==> config.mk <==
export PLATFORM = ihp-sg13g2
export DESIGN_NAME = hs32_opfetch_flat
export DESIGN_NICKNAME = d
export VERILOG_FILES = /design/src/rtl/hs32_opfetch_if.sv /design/src/rtl/hs32_opfetch.sv /design/src/flat_wrapper.sv
export SDC_FILE = /design/constraint.sdc
export NUM_CORES = 1
export LEC_CHECK = 0
export ABC_AREA = 0
export BUFFER_PORTS_ARGS = -buffer_cell sg13g2_buf_2
export CORE_MARGIN = 20
export CORE_UTILIZATION = 47
export CTS_BUF_LIST = sg13g2_buf_16
export DETAILED_ROUTE_END_ITERATION = 8
export HOLD_SLACK_MARGIN = 0.02
export PLACE_DENSITY = 0.82
export RECOVER_POWER = 50
export SYNTH_ARGS = -nofsm -noshare
export SYNTH_HDL_FRONTEND = slang
export SYNTH_SLANG_ARGS = --single-unit
==> constraint.sdc <==
create_clock -name clk -period 1.9 [get_ports clk]
set_input_delay 0.095 -clock clk [delete_from_list [all_inputs] [get_ports clk]]
set_output_delay 0.095 -clock clk [all_outputs]
set_load 0.05 [all_outputs]
==> src/rtl/hs32_opfetch_if.sv <==
// Bus bundle between hs32_opfetch and its neighbours: decode requests, execute writebacks,
// the dual-port register file, and the downstream operand consumer.
interface hs32_opfetch_if #(
    parameter int addr_width = 4,
    parameter int data_width = 32
);
    logic                  req_valid;
    logic                  req_ready;
    logic [addr_width-1:0] req_rs1;
    logic [addr_width-1:0] req_rs2;
    logic                  wb_valid;
    logic [addr_width-1:0] wb_adr;
    logic [data_width-1:0] wb_data;
    logic                  rf_we;
    logic [addr_width-1:0] rf_wadr;
    logic [data_width-1:0] rf_din;
    logic [addr_width-1:0] rf_radr1;
    logic [addr_width-1:0] rf_radr2;
    logic [data_width-1:0] rf_dout1;
    logic [data_width-1:0] rf_dout2;
    logic                  op_valid;
    logic                  op_ready;
    logic [data_width-1:0] op_a;
    logic [data_width-1:0] op_b;

    modport slave (
        input  req_valid, req_rs1, req_rs2,
        input  wb_valid, wb_adr, wb_data,
        input  rf_dout1, rf_dout2,
        input  op_ready,
        output req_ready,
        output rf_we, rf_wadr, rf_din, rf_radr1, rf_radr2,
        output op_valid, op_a, op_b
    );

    modport master (
        output req_valid, req_rs1, req_rs2,
        output wb_valid, wb_adr, wb_data,
        output rf_dout1, rf_dout2,
        output op_ready,
        input  req_ready,
        input  rf_we, rf_wadr, rf_din, rf_radr1, rf_radr2,
        input  op_valid, op_a, op_b
    );
endinterface

==> src/rtl/hs32_opfetch.sv <==
// Operand-fetch / writeback controller for the hs32 register file: schedules reads around
// writebacks and keeps the captured operand pair coherent with later commits.
module hs32_opfetch #(
    parameter int addr_width = 4,
    parameter int data_width = 32
) (
    input  logic                 clk,
    input  logic                 reset,
    hs32_opfetch_if.slave        io_bus
);

    localparam logic [1:0] ST_IDLE  = 2'd0;
    localparam logic [1:0] ST_ISSUE = 2'd1;
    localparam logic [1:0] ST_WAIT  = 2'd2;
    localparam logic [1:0] ST_HOLD  = 2'd3;

    logic [1:0]            r_state;
    logic [addr_width-1:0] r_rs1;
    logic [addr_width-1:0] r_rs2;
    logic [data_width-1:0] r_op_a;
    logic [data_width-1:0] r_op_b;
    logic                  r_op_valid;

    logic [1:0]            w_state_nxt;
    logic [addr_width-1:0] w_rs1_nxt;
    logic [addr_width-1:0] w_rs2_nxt;
    logic [data_width-1:0] w_op_a_nxt;
    logic [data_width-1:0] w_op_b_nxt;
    logic                  w_op_valid_nxt;
    logic                  w_fwd_a;
    logic                  w_fwd_b;

    // A commit this cycle that targets a latched source must override the file's stale copy
    assign w_fwd_a = io_bus.wb_valid && (io_bus.wb_adr == r_rs1);
    assign w_fwd_b = io_bus.wb_valid && (io_bus.wb_adr == r_rs2);

    // Next-state and next-operand selection
    always_comb begin
        w_state_nxt    = r_state;
        w_rs1_nxt      = r_rs1;
        w_rs2_nxt      = r_rs2;
        w_op_a_nxt     = r_op_a;
        w_op_b_nxt     = r_op_b;
        w_op_valid_nxt = r_op_valid;
        case (r_state)
            ST_IDLE: begin
                if (io_bus.req_valid) begin
                    w_rs1_nxt   = io_bus.req_rs1;
                    w_rs2_nxt   = io_bus.req_rs2;
                    w_state_nxt = ST_ISSUE;
                end else begin
                    w_state_nxt = ST_IDLE;
                end
            end
            ST_ISSUE: begin
                // The file only reads on edges without a write, so a writeback holds us here
                if (io_bus.wb_valid) begin
                    w_state_nxt = ST_ISSUE;
                end else begin
                    w_state_nxt = ST_WAIT;
                end
            end
            ST_WAIT: begin
                if (w_fwd_a) begin
                    w_op_a_nxt = io_bus.wb_data;
                end else begin
                    w_op_a_nxt = io_bus.rf_dout1;
                end
                if (w_fwd_b) begin
                    w_op_b_nxt = io_bus.wb_data;
                end else begin
                    w_op_b_nxt = io_bus.rf_dout2;
                end
                w_op_valid_nxt = 1'b1;
                w_state_nxt    = ST_HOLD;
            end
            ST_HOLD: begin
                // A handshake transfers the value already held; a same-cycle commit is dropped
                if (io_bus.op_ready) begin
                    w_op_valid_nxt = 1'b0;
                    w_state_nxt    = ST_IDLE;
                end else begin
                    if (w_fwd_a) begin
                        w_op_a_nxt = io_bus.wb_data;
                    end else begin
                        w_op_a_nxt = r_op_a;
                    end
                    if (w_fwd_b) begin
                        w_op_b_nxt = io_bus.wb_data;
                    end else begin
                        w_op_b_nxt = r_op_b;
                    end
                    w_state_nxt = ST_HOLD;
                end
            end
            default: begin
                w_op_valid_nxt = 1'b0;
                w_state_nxt    = ST_IDLE;
            end
        endcase
    end

    // State, latched addresses and operand registers
    always_ff @(posedge clk or posedge reset) begin
        if (reset) begin
            r_state    <= ST_IDLE;
            r_rs1      <= {addr_width{1'b0}};
            r_rs2      <= {addr_width{1'b0}};
            r_op_a     <= {data_width{1'b0}};
            r_op_b     <= {data_width{1'b0}};
            r_op_valid <= 1'b0;
        end else begin
            r_state    <= w_state_nxt;
            r_rs1      <= w_rs1_nxt;
            r_rs2      <= w_rs2_nxt;
            r_op_a     <= w_op_a_nxt;
            r_op_b     <= w_op_b_nxt;
            r_op_valid <= w_op_valid_nxt;
        end
    end

    assign io_bus.req_ready = (r_state == ST_IDLE) && !reset;
    assign io_bus.rf_we     = io_bus.wb_valid && !reset;
    assign io_bus.rf_wadr   = io_bus.wb_adr;
    assign io_bus.rf_din    = io_bus.wb_data;
    assign io_bus.rf_radr1  = r_rs1;
    assign io_bus.rf_radr2  = r_rs2;
    assign io_bus.op_valid  = r_op_valid;
    assign io_bus.op_a      = r_op_a;
    assign io_bus.op_b      = r_op_b;

endmodule

==> src/flat_wrapper.sv <==
// flat-port wrapper written by rule: the top's interface ports become plain ports
module hs32_opfetch_flat 
#(
    parameter int addr_width = 4,
    parameter int data_width = 32
)
  (clk, reset, io_bus_req_valid, io_bus_req_rs1, io_bus_req_rs2, io_bus_wb_valid, io_bus_wb_adr, io_bus_wb_data, io_bus_rf_dout1, io_bus_rf_dout2, io_bus_op_ready, io_bus_req_ready, io_bus_rf_we, io_bus_rf_wadr, io_bus_rf_din, io_bus_rf_radr1, io_bus_rf_radr2, io_bus_op_valid, io_bus_op_a, io_bus_op_b);
  hs32_opfetch_if #(.addr_width(addr_width), .data_width(data_width)) io_bus_i ();
  input  logic clk;
  input  logic reset;
  input wire logic [$bits(io_bus_i.req_valid)-1:0] io_bus_req_valid;
  input wire logic [$bits(io_bus_i.req_rs1)-1:0] io_bus_req_rs1;
  input wire logic [$bits(io_bus_i.req_rs2)-1:0] io_bus_req_rs2;
  input wire logic [$bits(io_bus_i.wb_valid)-1:0] io_bus_wb_valid;
  input wire logic [$bits(io_bus_i.wb_adr)-1:0] io_bus_wb_adr;
  input wire logic [$bits(io_bus_i.wb_data)-1:0] io_bus_wb_data;
  input wire logic [$bits(io_bus_i.rf_dout1)-1:0] io_bus_rf_dout1;
  input wire logic [$bits(io_bus_i.rf_dout2)-1:0] io_bus_rf_dout2;
  input wire logic [$bits(io_bus_i.op_ready)-1:0] io_bus_op_ready;
  output wire logic [$bits(io_bus_i.req_ready)-1:0] io_bus_req_ready;
  output wire logic [$bits(io_bus_i.rf_we)-1:0] io_bus_rf_we;
  output wire logic [$bits(io_bus_i.rf_wadr)-1:0] io_bus_rf_wadr;
  output wire logic [$bits(io_bus_i.rf_din)-1:0] io_bus_rf_din;
  output wire logic [$bits(io_bus_i.rf_radr1)-1:0] io_bus_rf_radr1;
  output wire logic [$bits(io_bus_i.rf_radr2)-1:0] io_bus_rf_radr2;
  output wire logic [$bits(io_bus_i.op_valid)-1:0] io_bus_op_valid;
  output wire logic [$bits(io_bus_i.op_a)-1:0] io_bus_op_a;
  output wire logic [$bits(io_bus_i.op_b)-1:0] io_bus_op_b;
  assign io_bus_i.req_valid = io_bus_req_valid;
  assign io_bus_i.req_rs1 = io_bus_req_rs1;
  assign io_bus_i.req_rs2 = io_bus_req_rs2;
  assign io_bus_i.wb_valid = io_bus_wb_valid;
  assign io_bus_i.wb_adr = io_bus_wb_adr;
  assign io_bus_i.wb_data = io_bus_wb_data;
  assign io_bus_i.rf_dout1 = io_bus_rf_dout1;
  assign io_bus_i.rf_dout2 = io_bus_rf_dout2;
  assign io_bus_i.op_ready = io_bus_op_ready;
  assign io_bus_req_ready = io_bus_i.req_ready;
  assign io_bus_rf_we = io_bus_i.rf_we;
  assign io_bus_rf_wadr = io_bus_i.rf_wadr;
  assign io_bus_rf_din = io_bus_i.rf_din;
  assign io_bus_rf_radr1 = io_bus_i.rf_radr1;
  assign io_bus_rf_radr2 = io_bus_i.rf_radr2;
  assign io_bus_op_valid = io_bus_i.op_valid;
  assign io_bus_op_a = io_bus_i.op_a;
  assign io_bus_op_b = io_bus_i.op_b;
  hs32_opfetch #(.addr_width(addr_width), .data_width(data_width)) u_core (.clk(clk), .reset(reset), .io_bus(io_bus_i));
endmodule
---- Word level (Yosys, flattened, before mapping) ----
Cells that the tools add are included.
operators by class
  muxes and demuxes ....................... 14
  order comparisons ....................... 0
  reductions and logical operators ........ 11
  shift operators ......................... 0
  equal/unequal tests ..................... 9
  divide/modulo/power cells ............... 0
  bitwise gates (word level) .............. 0
  add/sub/neg operators ................... 0
  $mul .................................... 0
operators with widths
  operator                                                          number
  32-bit two-way mux                                                6
  32-bit one-hot mux with 2 select lines                            2
  4-bit == test                                                     2
  2-bit one-hot mux with 4 select lines                             1
  3-bit AND reduction                                               2
  2-bit == test (second input constant)                             2
  1-bit logical AND                                                 4
  2-bit two-way mux                                                 2
  2-bit by 1-bit != test with 1-bit output (second input constant)  2
  2-bit != test (second input constant)                             2
  2-bit AND reduction                                               2
  2-bit by 1-bit == test with 1-bit output (second input constant)  1
  2-bit logical NOT                                                 1
  1-bit two-way mux                                                 2
  1-bit one-hot mux with 2 select lines                             1
  2-bit nonzero test                                                1
  1-bit logical NOT                                                 1
word-level totals
  latch bits .............................. 0
  memories ................................ 0
  output and inout port bits .............. 111
  memory bits (writable) .................. 0
  bits of input ports ..................... 113
  flip-flop bits (word level) ............. 75
  ROM bits ................................ 0

---- Logic depth before layout (Yosys ltp) ----
  depth in word-level cells ............... 5
  gate-level depth with buffers ........... 7
  depth with buffers taken out ............ 4

---- Worst setup path before layout ----
OpenSTA, ideal clock, no wires.
  kind .................................... reg2reg
  start ................................... register u_core.r_rs2[0] (netlist: u_core.io_bus.rf_radr2[0])
  end ..................................... register u_core.r_op_b[0] (netlist: u_core.io_bus.op_b[0])
  arrival time ............................ 1.076 ns
  cell stages (with the launch flop) ...... 8
  path slack .............................. 0.686 ns
  setup time .............................. 0.138 ns
  cell sequence ........................... dfrbpq_1 > xnor2_1 > nand4_1 > buf_2 > or2_1 > buf_4 > buf_8 > a221oi_1
on the way
  longest elaborated chain between the ends .. 4
  elaborated cells between the ends (all ways) .. 6
RTL lines
  element                                                                                RTL line             source
  from (decl)                                                                            hs32_opfetch.sv:19   logic [addr_width-1:0] r_rs2;
  from (signal assigned)                                                                 hs32_opfetch.sv:108  r_rs2 <= {addr_width{1'b0}};
  from (signal assigned)                                                                 hs32_opfetch.sv:115  r_rs2 <= w_rs2_nxt;
  4-bit == test *                                                                        hs32_opfetch.sv:35   assign w_fwd_b = io_bus.wb_valid && (io_bus.wb_adr == r_rs2);
  1-bit logical AND *                                                                    hs32_opfetch.sv:35
  32-bit two-way mux / 2-bit by 1-bit != test with 1-bit output (equally long branches)  n/a
  32-bit one-hot mux with 2 select lines / 3-bit AND reduction (equally long branches)   n/a
  to (signal assigned)                                                                   hs32_opfetch.sv:110  r_op_b <= {data_width{1'b0}};
  to (signal assigned)                                                                   hs32_opfetch.sv:117  r_op_b <= w_op_b_nxt;
  to (decl)                                                                              hs32_opfetch.sv:21   logic [data_width-1:0] r_op_b;
Mark *: on every way between the ends. The rest lies on a longest branch, timed or not.
A chain may end at the register's enable or synchronous reset.

---- Worst setup path in the final report ----
  start ................................... register u_core.r_state[0]
  end ..................................... register u_core.r_op_a[7] (netlist: u_core.io_bus.op_a[7])
on the way
  longest elaborated chain between the ends .. 3
  elaborated cells between the ends (all ways) .. 7
RTL lines
  element                                                                           RTL line             source
  from (decl)                                                                       hs32_opfetch.sv:17   logic [1:0] r_state;
  from (signal assigned)                                                            hs32_opfetch.sv:113  r_state <= w_state_nxt;
  2-bit == test                                                                     hs32_opfetch.sv:45   case (r_state)
  2-bit by 1-bit != test with 1-bit output (no line), or another cell as far along  n/a
  3-bit AND reduction (no line)                                                     n/a
  to (signal assigned)                                                              hs32_opfetch.sv:109  r_op_a <= {data_width{1'b0}};
  to (signal assigned)                                                              hs32_opfetch.sv:116  r_op_a <= w_op_a_nxt;
  to (decl)                                                                         hs32_opfetch.sv:20   logic [data_width-1:0] r_op_a;
Parallel ways exist; a longest one is shown, timed or not.

==> impl_metrics.json <==
{
  "critPathSlowestCell": "nand2b_1",
  "final_nets": 790,
  "dieArea_um2": 26510,
  "grt_max_degree": 17,
  "clock_power_share_pct": 21.8,
  "ant_nets": 0,
  "power_frac_comb_pct": 37.2,
  "slew_headroom_pct": 81.41,
  "seqPwrFrac_pct": 41.0,
  "r2r_start": "u_core.r_state[0]$_DFF_PP0_",
  "crit_path_end": "u_core.io_bus.op_a[7]$_DFFE_PP0P_",
  "fp.dieH_um": 162.8,
  "coreArea_um2": 14340,
  "pwr_density_cell_nw_per_um2": 874.5,
  "grt_pass1_wl_um": 30580,
  "yosysTopAreaCellShare_pct": 51.82,
  "area_growth_pct": 35.26,
  "num_io_pins": 224,
  "reg2reg_depth": 6,
  "vdd_drop_max_v": 0.009496,
  "setup_viol": 0,
  "numPortBuffers": 223,
  "dp.cells": 658,
  "cts-root-buf": "buf_16",
  "path_depth": 6,
  "synthesis.area_um2": 7091,
  "place_congestion": 0.5929,
  "grt_overflow": 0,
  "hold_buffers": 0,
  "cts_buffers": 17,
  "reg2reg_slack_ns": 0.43,
  "synth_common_cells": "dfrbpq_1 (75), inv_1 (66), nor2_1 (66), nor3_1 (66), a221oi_1 (64)",
  "p_leak_uw": 0.3525,
  "cts_buffer_depth": 2,
  "maxSlewViolCount": 0,
  "post_cts_resized": 0,
  "rsz0062_at_grt": "no",
  "stdcell_count": 680,
  "critPathKind": "reg -> reg",
  "n_antenna_cell": 0,
  "path_buf_inv": 2,
  "drive_gt1_share_pct": 21.03,
  "die_x_um": 162.8,
  "setup_tns_ns": 0,
  "worst_pin_slew_ns": 0.4660,
  "viasPerCell": 5.866,
  "fmax_ghz": 0.6806,
  "syn_inst": 445,
  "post_drt_wl_per_cell_um": 30.17,
  "worstSkewPairLatency_ns": 0.21,
  "rows": 31,
  "clock-sinks": 75,
  "drv_fanout": 1,
  "drtIter0Drc": 285,
  "final_area_um2": 9591,
  "ys_seq_area_share_pct": 51.82,
  "cp.required_ns": 1.96,
  "hold_viol_final": 0,
  "ys.flop_type": "dfrbpq_1",
  "violations": "max-fanout violations",
  "antenna_found_initial": 0,
  "syn-mean-instance-area_um2": 15.93,
  "firstDrtPassIters": 4,
  "synth.distinct_cells": 22,
  "skew_ns": 0.006529,
  "start_util_pct": 49.44,
  "taps": 0,
  "start_kind": "flop",
  "p_sw_share_pct": 36.18,
  "synth_most_common_cell": "dfrbpq_1",
  "track_usage_pct": 10.38,
  "drc": 0,
  "max_cap_violations": 0,
  "fin_crit_ns": 1.469,
  "p_switching_uw": 3035,
  "synth-seq-cells": 75,
  "synth_area_leaders": "dfrbpq_1 (52%), a221oi_1 (13%), nor3_1 (8.4%), nor2_1 (6.8%), buf_1 (6.1%)",
  "end_kind": "flop",
  "slowest_delay_ns": 0.27,
  "fin_crit_sh_pct": 77.34,
  "cts_setup_buffers": 0,
  "power_uw": 8388,
  "wl_um": 20520,
  "reg2reg_to": "u_core.io_bus.op_a[7]$_DFFE_PP0P_",
  "p_int_uw": 5352,
  "yosysTopAreaCell": "dfrbpq_1",
  "critPathMaxFanout": 8,
  "via_count": 3989,
  "path_clk_slew_ns": 0.02,
  "cp.arrival_ns": 1.53,
  "cp_top_family": "simple AND/OR/NAND/NOR gates",
  "path_common_cell": "buf_2",
  "crit_start": "u_core.r_state[0]$_DFF_PP0_",
  "hold_class": "in -> reg",
  "crit_chain": "nand2_1, nand3_1, nand2b_1, buf_2, buf_2, a221oi_1",
  "status": "complete, but fails checks",
  "fin_util_pct": 66.87,
  "yosysWarnings": 1,
  "htreeDepth": 4,
  "synthesis.nets": 558,
  "hpwl_um": 17120,
  "cts_tree": "done",
  "dpl_cell_area_um2": 8979,
  "grt_pass1_vias": 4252
}
==> stage by stage <==
| step | hold slack (ns) | setup slack (ns) |
|---|---|---|
| 6_report | 0.06041 | 0.4306 |
| 5_1_grt | 0.03856 | 0.2769 |
| 4_1_cts | 0.04478 | 0.4410 |
| 3_5_place_dp | 0.2782 | 0.4839 |
| 3_3_place_gp | 0.2757 | 0.5583 |
| 2_1_floorplan | 0.2071 | 0.2927 |
==> worst register-to-register path: cells and delay by family, from the launching register on <==
family	cells	stage delay [ns]
and+or+nand+nor	3	0.60
buffers and inverters	2	0.32
DFF	1	0.23
AOI/OAI and AO/OA	1	0.16
==> cells in the final DEF, fill, tap and decap left out <==
cell type,synthesis,routed
nand3_1,1,1
nand2_1,3,3
nand2b_1,2,2
xnor2_1,8,8
inv_1,66,71
buf_1,60,160
and4_1,2,2
o21ai_1,1,1
nor3_1,66,66
nor2_1,66,66
dfrbpq_1,75,75
a22oi_1,1,1
a221oi_1,64,64
or2_1,1,1
nand4_1,2,2
a21o_1,1,1
a21oi_1,3,3
mux2_1,8,8
buf_2,9,126
buf_16,0,17
nor2b_1,2,2
==> per-layer routing <==
layer | GRT usage [%] | wire (um)
Metal5 | 0 | 0
Metal4 | 0.2246 | 539
Metal3 | 16.56 | 9317
Metal2 | 25.85 | 10660
==> how the worst min path moves through the flow <==
stage               slack (ns)                start                                 end  cells past startpoint
detailed placement        0.28   io_bus_rf_dout1[4]   u_core.io_bus.op_a[4]$_DFFE_PP0P_                      3
CTS                       0.04  io_bus_rf_dout1[25]  u_core.io_bus.op_a[25]$_DFFE_PP0P_                      3
floorplan                 0.21   io_bus_rf_dout1[0]   u_core.io_bus.op_a[0]$_DFFE_PP0P_                      2
global route              0.04  io_bus_rf_dout2[17]  u_core.io_bus.op_b[17]$_DFFE_PP0P_                      3
global placement          0.28   io_bus_rf_dout1[3]   u_core.io_bus.op_a[3]$_DFFE_PP0P_                      3
finish                    0.06  io_bus_rf_dout2[14]  u_core.io_bus.op_b[14]$_DFFE_PP0P_                      3
==> cell families after synthesis <==
| family | after synthesis | synth area share, % |
|---|---|---|
| flops | 75 | 51.82 |
| buf+inv | 139 | 13.56 |
| mux | 8 | 2.047 |
| compound gates | 70 | 13.95 |
| simple gates | 145 | 16.99 |
| xor+xnor | 8 | 1.638 |
==> area by class of cell <==
| cell class | instances | area (um^2) |
|---|---|---|
| Clock buffer | 17 | 771.1 |
| Multi-Input combinational cell | 231 | 2455 |
| Clock inverter | 5 | 27.22 |
| Sequential cell | 75 | 3674 |
| Fill cell | 767 | 4752 |
| Timing Repair Buffer | 286 | 2304 |
| Inverter | 66 | 359.3 |
==> state kept, by name, summed over array words and instances (netlist names) <==
name                    cells
u_core.io_bus.op_a         32
u_core.io_bus.op_b         32
u_core.io_bus.op_valid      1
u_core.io_bus.rf_radr1      4
u_core.io_bus.rf_radr2      4
u_core.r_state              2
==> power groups by stage <==
stage               clock network [uW]  logic, uW  registers (uW)
detailed placement                   0       3290            3460
global route                      1910       3340            3500
finish                            1830       3120            3440
global placement                     0       3220            3440
CTS                               1850       3290            3450
floorplan                            0       1070            4590
No activity file was read; power rests on OpenSTA's default activity.
